**src/rtl/uart_tx_param.sv**
```systemverilog
// UART transmitter, ready/valid input; queues into a FIFO_DEPTH FIFO when UART_TX_FIFO_EN is defined, else one holding register.
// First start bit one cycle after an accepted word reaches an idle block; in_ready drops when the queue is full or txEn is low.
module uart_tx_param #(
  parameter int CLK_FREQ   = 50000000,
  parameter int BAUD       = 115200,
  parameter int DATA_BITS  = 8,
  parameter int PARITY     = 0,
  parameter int STOP_BITS  = 1,
  parameter int FIFO_DEPTH = 4
) (
  input  logic                             clk,
  input  logic                             rst_n,
  input  logic                             txEn,
  input  logic                             in_valid,
  output logic                             in_ready,
  input  logic [DATA_BITS-1:0]             in_data,
  output logic                             tx,
  output logic                             txBusy,
  output logic                             txDone,
  output logic [$clog2(FIFO_DEPTH+1)-1:0]  fifo_level
);

  localparam int DIV = CLK_FREQ / BAUD;
  localparam int CW  = (DIV > 1) ? $clog2(DIV) : 1;
  localparam int LW  = $clog2(FIFO_DEPTH + 1);

  typedef enum logic [2:0] {S_IDLE, S_START, S_DATA, S_PARITY, S_STOP} state_t;

  state_t                r_state;
  logic [CW-1:0]         r_cnt;
  logic [2:0]            r_bit;
  logic [DATA_BITS-1:0]  r_shift;
  logic                  r_par;
  logic                  r_tx;
  logic                  r_busy;
  logic                  r_done;
  logic                  r_rdy_en;

  logic                  w_full;
  logic                  w_empty;
  logic                  w_push;
  logic                  w_pop;
  logic [DATA_BITS-1:0]  w_head;
  logic                  w_head_par;
  logic                  w_bit_end;
  logic                  w_stop_end;
  logic                  w_done_nxt;

  assign in_ready   = r_rdy_en && txEn && !w_full;
  assign w_push     = in_valid && in_ready;
  assign w_bit_end  = (r_cnt == CW'(DIV - 1));
  assign w_stop_end = (r_state == S_STOP) && w_bit_end && (r_bit == 3'(STOP_BITS - 1));
  // txDone is registered, so it is raised on the edge entering the final stop cycle
  assign w_done_nxt = (r_state == S_STOP) && (r_cnt == CW'(DIV - 2)) && (r_bit == 3'(STOP_BITS - 1));
  assign w_pop      = txEn && !w_empty && ((r_state == S_IDLE) || w_stop_end);
  assign w_head_par = (PARITY == 1) ? ~^w_head : ^w_head;

  assign tx     = r_tx;
  assign txBusy = r_busy;
  assign txDone = r_done;

`ifdef UART_TX_FIFO_EN
  localparam int AW = (FIFO_DEPTH > 1) ? $clog2(FIFO_DEPTH) : 1;

  logic [DATA_BITS-1:0] r_mem [FIFO_DEPTH];
  logic [AW-1:0]        r_wptr;
  logic [AW-1:0]        r_rptr;
  logic [LW-1:0]        r_level;

  assign w_full     = (r_level == LW'(FIFO_DEPTH));
  assign w_empty    = (r_level == '0);
  assign w_head     = r_mem[r_rptr];
  assign fifo_level = r_level;

  always_ff @(posedge clk) begin
    if (w_push) r_mem[r_wptr] <= in_data;
  end

  always_ff @(posedge clk or negedge rst_n) begin
    if (!rst_n) begin
      r_wptr  <= '0;
      r_rptr  <= '0;
      r_level <= '0;
    end else if (!txEn) begin
      r_wptr  <= '0;
      r_rptr  <= '0;
      r_level <= '0;
    end else begin
      if (w_push) r_wptr <= r_wptr + AW'(1);
      if (w_pop)  r_rptr <= r_rptr + AW'(1);
      case ({w_push, w_pop})
        2'b10:   r_level <= r_level + LW'(1);
        2'b01:   r_level <= r_level - LW'(1);
        default: r_level <= r_level;
      endcase
    end
  end
`else
  logic [DATA_BITS-1:0] r_hold;
  logic                 r_hold_vld;

  assign w_full     = r_hold_vld;
  assign w_empty    = !r_hold_vld;
  assign w_head     = r_hold;
  assign fifo_level = LW'(r_hold_vld);

  always_ff @(posedge clk or negedge rst_n) begin
    if (!rst_n) begin
      r_hold     <= '0;
      r_hold_vld <= 1'b0;
    end else if (!txEn) begin
      r_hold_vld <= 1'b0;
    end else if (w_push) begin
      r_hold     <= in_data;
      r_hold_vld <= 1'b1;
    end else if (w_pop) begin
      r_hold_vld <= 1'b0;
    end
  end
`endif

  always_ff @(posedge clk or negedge rst_n) begin
    if (!rst_n) begin
      r_state  <= S_IDLE;
      r_cnt    <= '0;
      r_bit    <= '0;
      r_shift  <= '0;
      r_par    <= 1'b0;
      r_tx     <= 1'b1;
      r_busy   <= 1'b0;
      r_done   <= 1'b0;
      r_rdy_en <= 1'b0;
    end else begin
      r_rdy_en <= 1'b1;
      if (!txEn) begin
        r_state <= S_IDLE;
        r_cnt   <= '0;
        r_bit   <= '0;
        r_shift <= '0;
        r_par   <= 1'b0;
        r_tx    <= 1'b1;
        r_busy  <= 1'b0;
        r_done  <= 1'b0;
      end else begin
        r_done <= w_done_nxt;
        // A pop only happens from IDLE or at the end of the last stop bit, so both share the frame start
        if (w_pop) begin
          r_shift <= w_head;
          r_par   <= w_head_par;
          r_tx    <= 1'b0;
          r_busy  <= 1'b1;
          r_cnt   <= '0;
          r_bit   <= '0;
          r_state <= S_START;
        end else begin
          case (r_state)
            S_IDLE: begin
              r_cnt <= '0;
            end
            S_START: begin
              if (w_bit_end) begin
                r_cnt   <= '0;
                r_bit   <= '0;
                r_tx    <= r_shift[0];
                r_state <= S_DATA;
              end else begin
                r_cnt <= r_cnt + CW'(1);
              end
            end
            S_DATA: begin
              if (w_bit_end) begin
                r_cnt   <= '0;
                r_shift <= r_shift >> 1;
                if (r_bit == 3'(DATA_BITS - 1)) begin
                  r_bit <= '0;
                  if (PARITY != 0) begin
                    r_tx    <= r_par;
                    r_state <= S_PARITY;
                  end else begin
                    r_tx    <= 1'b1;
                    r_state <= S_STOP;
                  end
                end else begin
                  r_bit <= r_bit + 3'd1;
                  r_tx  <= r_shift[1];
                end
              end else begin
                r_cnt <= r_cnt + CW'(1);
              end
            end
            S_PARITY: begin
              if (w_bit_end) begin
                r_cnt   <= '0;
                r_bit   <= '0;
                r_tx    <= 1'b1;
                r_state <= S_STOP;
              end else begin
                r_cnt <= r_cnt + CW'(1);
              end
            end
            S_STOP: begin
              if (w_bit_end) begin
                r_cnt <= '0;
                if (r_bit == 3'(STOP_BITS - 1)) begin
                  r_bit   <= '0;
                  r_busy  <= 1'b0;
                  r_state <= S_IDLE;
                end else begin
                  r_bit <= r_bit + 3'd1;
                end
              end else begin
                r_cnt <= r_cnt + CW'(1);
              end
            end
            default: begin
              r_state <= S_IDLE;
            end
          endcase
        end
      end
    end
  end

endmodule

```
**config.mk**
```make
export PLATFORM = asap7
export DESIGN_NAME = uart_tx_param
export DESIGN_NICKNAME = d
export VERILOG_FILES = /design/src/rtl/uart_tx_param.sv
export SDC_FILE = /design/constraint.sdc
export NUM_CORES = 1
export LEC_CHECK = 0
export BUFFER_PORTS_ARGS = -buffer_cell BUFx2_ASAP7_75t_R
export CAP_MARGIN = 20
export CORE_MARGIN = 1.2
export CORE_UTILIZATION = 40
export CORNER = WC
export DETAILED_ROUTE_END_ITERATION = 8
export HOLD_SLACK_MARGIN = 15.0
export SYNTH_ARGS = -nofsm -noshare
export SYNTH_HDL_FRONTEND = slang
export SYNTH_SLANG_ARGS = --single-unit
```
**constraint.sdc**
```tcl
# times in ps, capacitances in fF
create_clock -name clk -period 585 [get_ports clk]
set_clock_uncertainty 20 [all_clocks]
set_input_delay 117 -clock clk [delete_from_list [all_inputs] [get_ports clk]]
set_output_delay 117 -clock clk [all_outputs]
set_load 2 [all_outputs]
```
==> results of run 1 <==
worst register-to-register path, stage by stage, from the launching register on:
cell and delay, ps:
DFFASRHQNx1 146, NAND3x2 55, OR5x1 83, OAI21x1 45
AOI22x1 85, AO22x2 54
stage by stage:
stage	utilization (%)	setup WS [ps]	total power [mW]	cell area, um2	hold slack, ps
5_1_grt	45.8	54.3	0.112	39.2	29.7
3_3_place_gp	45.0	81.3	0.0768	38.6	83.0
6_report	45.8	74.1	0.108	39.2	29.7
4_1_cts	45.8	73.4	0.108	39.2	31.0
2_1_floorplan	-	137	0.0726	37.1	54.2
3_5_place_dp	45.0	73.8	0.0769	38.6	83.7
registers in the layout, summed over array words and instances, names as in the netlist:
name / count
r_state: 3
r_cnt: 9
txDone: 1
r_shift: 8
r_rdy_en: 1
txBusy: 1
tx: 1
r_hold_vld: 1
r_hold: 8
r_bit: 3
final timing paths:
| kind | cells after the start | endpoint | slack, ps |
|---|---|---|---|
| worst max-delay path | 5 | r_shift[7] | 74 |
| worst min-delay path | 1 | r_hold[5] | 30 |
| worst max register to register | 5 | r_shift[7] | 74 |
| worst min register to register | 2 | txBusy | 82 |
| max in group asynchronous | 2 | r_hold[7] | 371 |
| min in group clk | 2 | r_hold[1] | 41 |
cell families after synthesis:
family	after synthesis	synth area share (%)
buffers and inverters	49	8.75
and+or+nand+nor	87	23.9
other	2	0.247
DFF	36	38.5
AOI/OAI and AO/OA	84	28.2
xor gates and xnor gates	1	0.452
per-layer routing:
| metal | global-route usage, % | vias to the layer above | wire length (um) |
|---|---|---|---|
| M2 | 16.5 | 1450 | 297 |
| M3 | 10.8 | 117 | 309 |
| M5 | 1.55 | 0 | 14 |
| M6 | 0 | 0 | 0 |
| M1 | - | 997 | - |
| M7 | 0 | - | 0 |
| M4 | 1.71 | 12 | 59 |
where the power goes:
part	switching, mW	leakage [nW]	internal [mW]	total (mW)
clock	0.0180	9.90	0.0137	0.0318
combinational	0.0156	294	0.0121	0.0281
sequential	0.00477	72.1	0.0431	0.0480
layout make-up:
class	count	area share (%)
flip-flops and latches	36	34.8
multi-input cells	172	47.5
well taps	68	5.05
clock buffers	7	1.63
tie cells	39	4.35
repair buffers	21	3.90
inverters	25	2.79
layout by cell type (no fill, tap or decap), types with 6 or more instances in the layout:
cell,instances
TIEHIx1,37
DFFASRHQNx1,36
AO21x1,27
BUFx2,27
INVx1,25
OR3x1,14
NOR2x1,14
OA21x2,12
OAI21x1,11
AND3x1,10
OR5x1,9
AND4x1,9
OR4x1,9
OA211x2,8
AND2x2,7
AO221x1,7
OA31x2,7
NAND2x1,6
==> results.cfg, run 1 <==
[global_routing]
grt_pass1_vias = 2301
overflow = 0
grt_max_degree = 23
grt_pass1_wl_um = 1140
groute.usage.overall_pct = 6.20

[synth]
netlist_area_um2 = 35.5
yosysTopAreaCell = DFFASRHQNx1
synth-async-reset-ratio_pct = 100
yosysWarnings = 1
yosysTopAreaCellShare_pct = 38.5
yosysSeqAreaShare_pct = 38.5
synth.area.top_cells = DFFASRHQNx1 38%, AO21x1 6.7%, OA31x2 4.3%, BUFx2 3.7%, OAI21x1 3.6%
syn_area_per_cell_um2 = 0.137
ys_top_cells_by_count = 36 x DFFASRHQNx1, 27 x AO21x1, 25 x INVx1, 18 x BUFx2
synthCells = 259
synth-seq-cells = 36
synth.distinct_cells = 31
synth.most_common_cell = DFFASRHQNx1
synth_flop_cell = DFFASRHQNx1

[cells_and_area]
regArea_um2 = 13.6
final_nets = 312
syn2layout_area_growth_pct = 10.6
final_cells = 368
drive_above_1_share_pct = 22.7
num_antenna_cells = 0
multi_input_area_um2 = 18.6
fillers = 457

[detailed_routing]
dr.pass1.iters = 4
drt_iter0_drc = 78
routed_via_density = 7.00
final_antenna_net_count = 0
route.detailed.drc = 0
vias = 2576
avgRoutedWirePerCell_um = 1.85
wl_um = 681

[cts]
cts_hold_buf = 0
clk_pin_slew_ps = 50
htree_levels = 2
cts_resized = 0
cts_buffers = 5
clock-sinks = 36
insertion_delay_ps = 77
postCtsSetupRepairBufs = 0
cts_tree = done
root_buffer = BUFx2
cts.path.max_buffers = 2

[worst_setup_path]
crit_fanout = 9
crit_family = compound AO/OA/AOI/OAI gates
crit_path_end_kind = flop
required_ps = 617
path_cells = NAND3x2 -> OR5x1 -> OAI21x1 -> AOI22x1 -> AO22x2
arrival_ps = 543
critPathBufInv = 0
cpMaxStageDelayCell = DFFASRHQNx1
worstSetupStartpointType = flop
critPathLaunch = r_bit[1]
r2r_start = r_bit[1]
critPathKind = flop to flop
critPathMaxStageDelay_ps = 146

[timing]
min_period_ps = 511
tns_ps = 0
min_period_over_period_pct = 87.3
setup_viol = 0
worst_pin_slew_ps = 194
maxSlewHeadroom_pct = 39.3
drv_slew = 0
rsz0062_at_grt = false
hold_viol = 0
clock.fmax_ghz = 1.96

[floorplan]
core-area_um2 = 85.8
dieArea_um2 = 140
dieWidth_um = 11.8
std_cell_rows = 34
io-pin-count = 19
initial_core_util_pct = 41.4
die_h_um = 11.8

[job]
drv_cap = 0

[place]
portBuffers = 16
place.gp.congestion = 0.553
dpl.hpwl_um = 511
dp.cells = 361

[power_and_ir_drop]
p_leak_nw = 376
cellPowerDensity_nw_per_um2 = 2750
ir_worst_vdd_mv = 0.745

[run_status]
status = complete, no violations

[min_path]
hp-class = input port to async pin
No activity file was read; power rests on OpenSTA's default activity.
==> inputs of run 2 (changes only) <==
GPL_TIMING_DRIVEN = 0   (was unset)
==> run 2 against run 1 <==
Flip-flop and latch count unchanged. Combinational power increased by 5%. Core utilization increased by 2.0 points. Clock power increased by 7.5%. Critical endpoint unchanged. Final cell count increased by 5.2%. Sequential power about the same. Non-clock buffer count increased by 19. Cell area increased by 4.4%. Via count increased by 5.3%. Die area unchanged. Critical path type unchanged. Maximum frequency increased by 2.5%.
==> results.cfg, run 2 (same netlist as run 1, synthesis figures left out) <==
[cells_and_area]
final_nets = 331
regMostFlops = r_cnt
num_antenna_cells = 0
most-common-layout-cells = 39 x BUFx2, 37 x TIEHIx1, 36 x DFFASRHQNx1
syn2layout_area_growth_pct = 15.4
layout_commonest_cell = BUFx2
reg.largest.list = r_cnt x9, r_hold x8, r_shift x8
final_cell_area_um2 = 41.0
largest_register_ffs = 9
drive_above_1_share_pct = 27.3

[place]
dp_slack_ps = 98.5
place.gp.congestion = 0.546
placed_area_um2 = 40.3
dpl.hpwl_um = 528
portBuffers = 16

[min_path]
hp-class = input port to flop

[cts]
cts_hold_buf = 0
clock-sinks = 36
insertion_delay_ps = 78
root_buffer = BUFx2
clk_pin_slew_ps = 50
cts_buffers = 5
cts_resized = 0
postCtsSetupRepairBufs = 0
cts.path.max_buffers = 2
cts_tree = done
htree_levels = 2

[detailed_routing]
final_antenna_net_count = 0
avgRoutedWirePerCell_um = 1.83
route.detailed.drc = 0
dr.pass1.iters = 4
routed_via_density = 7.01
wl_um = 710
vias = 2712
drt_iter0_drc = 62

[global_routing]
busiest_layer = M2
groute.usage.overall_pct = 6.38
overflow = 0
grt_pass1_wl_um = 1150
grt_pass1_vias = 2340
grt_max_degree = 37
use_m4_pct = 1.88
m3_usage_pct = 11.5
grtUsagem2_pct = 16.2

[job]
drv_cap = 0

[floorplan]
die_h_um = 11.8
dieWidth_um = 11.8
initial_core_util_pct = 41.4
dieArea_um2 = 140
core-area_um2 = 85.8
io-pin-count = 19
std_cell_rows = 34

[worst_setup_path]
crit_fanout = 9
critPathMaxStageDelay_ps = 135
critPathKind = flop to flop
cpMaxStageDelayCell = DFFASRHQNx1
crit_top_cell = AND5x1
required_ps = 619
arrival_ps = 532
crit_path_end_kind = flop
path_cells = INVx1 -> AND5x1 -> AND5x1 -> OA21x2 -> AO22x2
worstSetupStartpointType = flop

[power_and_ir_drop]
p_leak_nw = 422
ir_worst_vdd_mv = 0.750
cellPowerDensity_nw_per_um2 = 2730

[timing]
tns_ps = 0
drv_slew = 0
maxSlewHeadroom_pct = 26.1
setup_viol = 0
hold_viol = 0
min_period_over_period_pct = 85.2
timing.final.ws_setup_ps = 86.7
min_period_ps = 498
worst_pin_slew_ps = 236
rsz0062_at_grt = false
clock.fmax_ghz = 2.01

[run_status]
status = complete, no violations
-- run 2: cell types whose count changed in the layout (fill, tap and decap cells not counted), sizes merged --
cell / previous run / this run
BUF: 28 / 47
-- run 2: critical path: cells and delay by family (launching register included) --
kind            cells  cell delay, ps
compound gates      2              91
buf+inv             1              47
flops               1             135
simple gates        2             179
-- run 2: layout make-up --
class / instances / area, um2
Buffer: 24 / 2.01
Fill cell: 463 / 44.8
Timing Repair Buffer: 16 / 1.17
Clock buffer: 7 / 0.714
Sequential cell: 36 / 13.6
Multi-Input combinational cell: 172 / 18.6
Inverter: 25 / 1.09
Tie cell: 39 / 1.71
Tap cell: 68 / 1.98
-- run 2: metal layers --
| metal | share of wire (%) | wire length, um |
|---|---|---|
| M7 | 0 | 0 |
| M6 | 0 | 0 |
| M5 | 2.1 | 15 |
| M4 | 10 | 74 |
| M3 | 46 | 327 |
| M2 | 41 | 292 |
-- run 2: metrics by stage --
step	std cells	hold WS [ps]	utilization, %	power, mW
finish	387	39.7	47.8	0.112
global route	387	32.5	47.8	0.117
CTS	387	38.0	47.8	0.113
detailed placement	380	84.6	46.9	0.0786
global placement	380	84.3	46.9	0.0785
floorplan	296	54.2	-	0.0726
-- run 2: where the power goes --
group,internal (mW),switching [mW]
clock,0.0158,0.0184
sequential,0.0431,0.00472
combinational,0.0132,0.0160
-- run 2: final timing paths --
| kind | startpoint | endpoint | slack [ps] | cells past startpoint |
|---|---|---|---|---|
| setup / recovery | r_cnt[0] | r_shift[7] | 87 | 5 |
| hold / removal | in_data[2] | r_hold[2] | 40 | 2 |
| setup reg to reg | r_cnt[0] | r_shift[7] | 87 | 5 |
| hold reg to reg | txBusy | txBusy | 83 | 2 |
| max in group asynchronous | rst_n | tx | 384 | 1 |
| min in group asynchronous | rst_n | r_shift[5] | 55 | 1 |
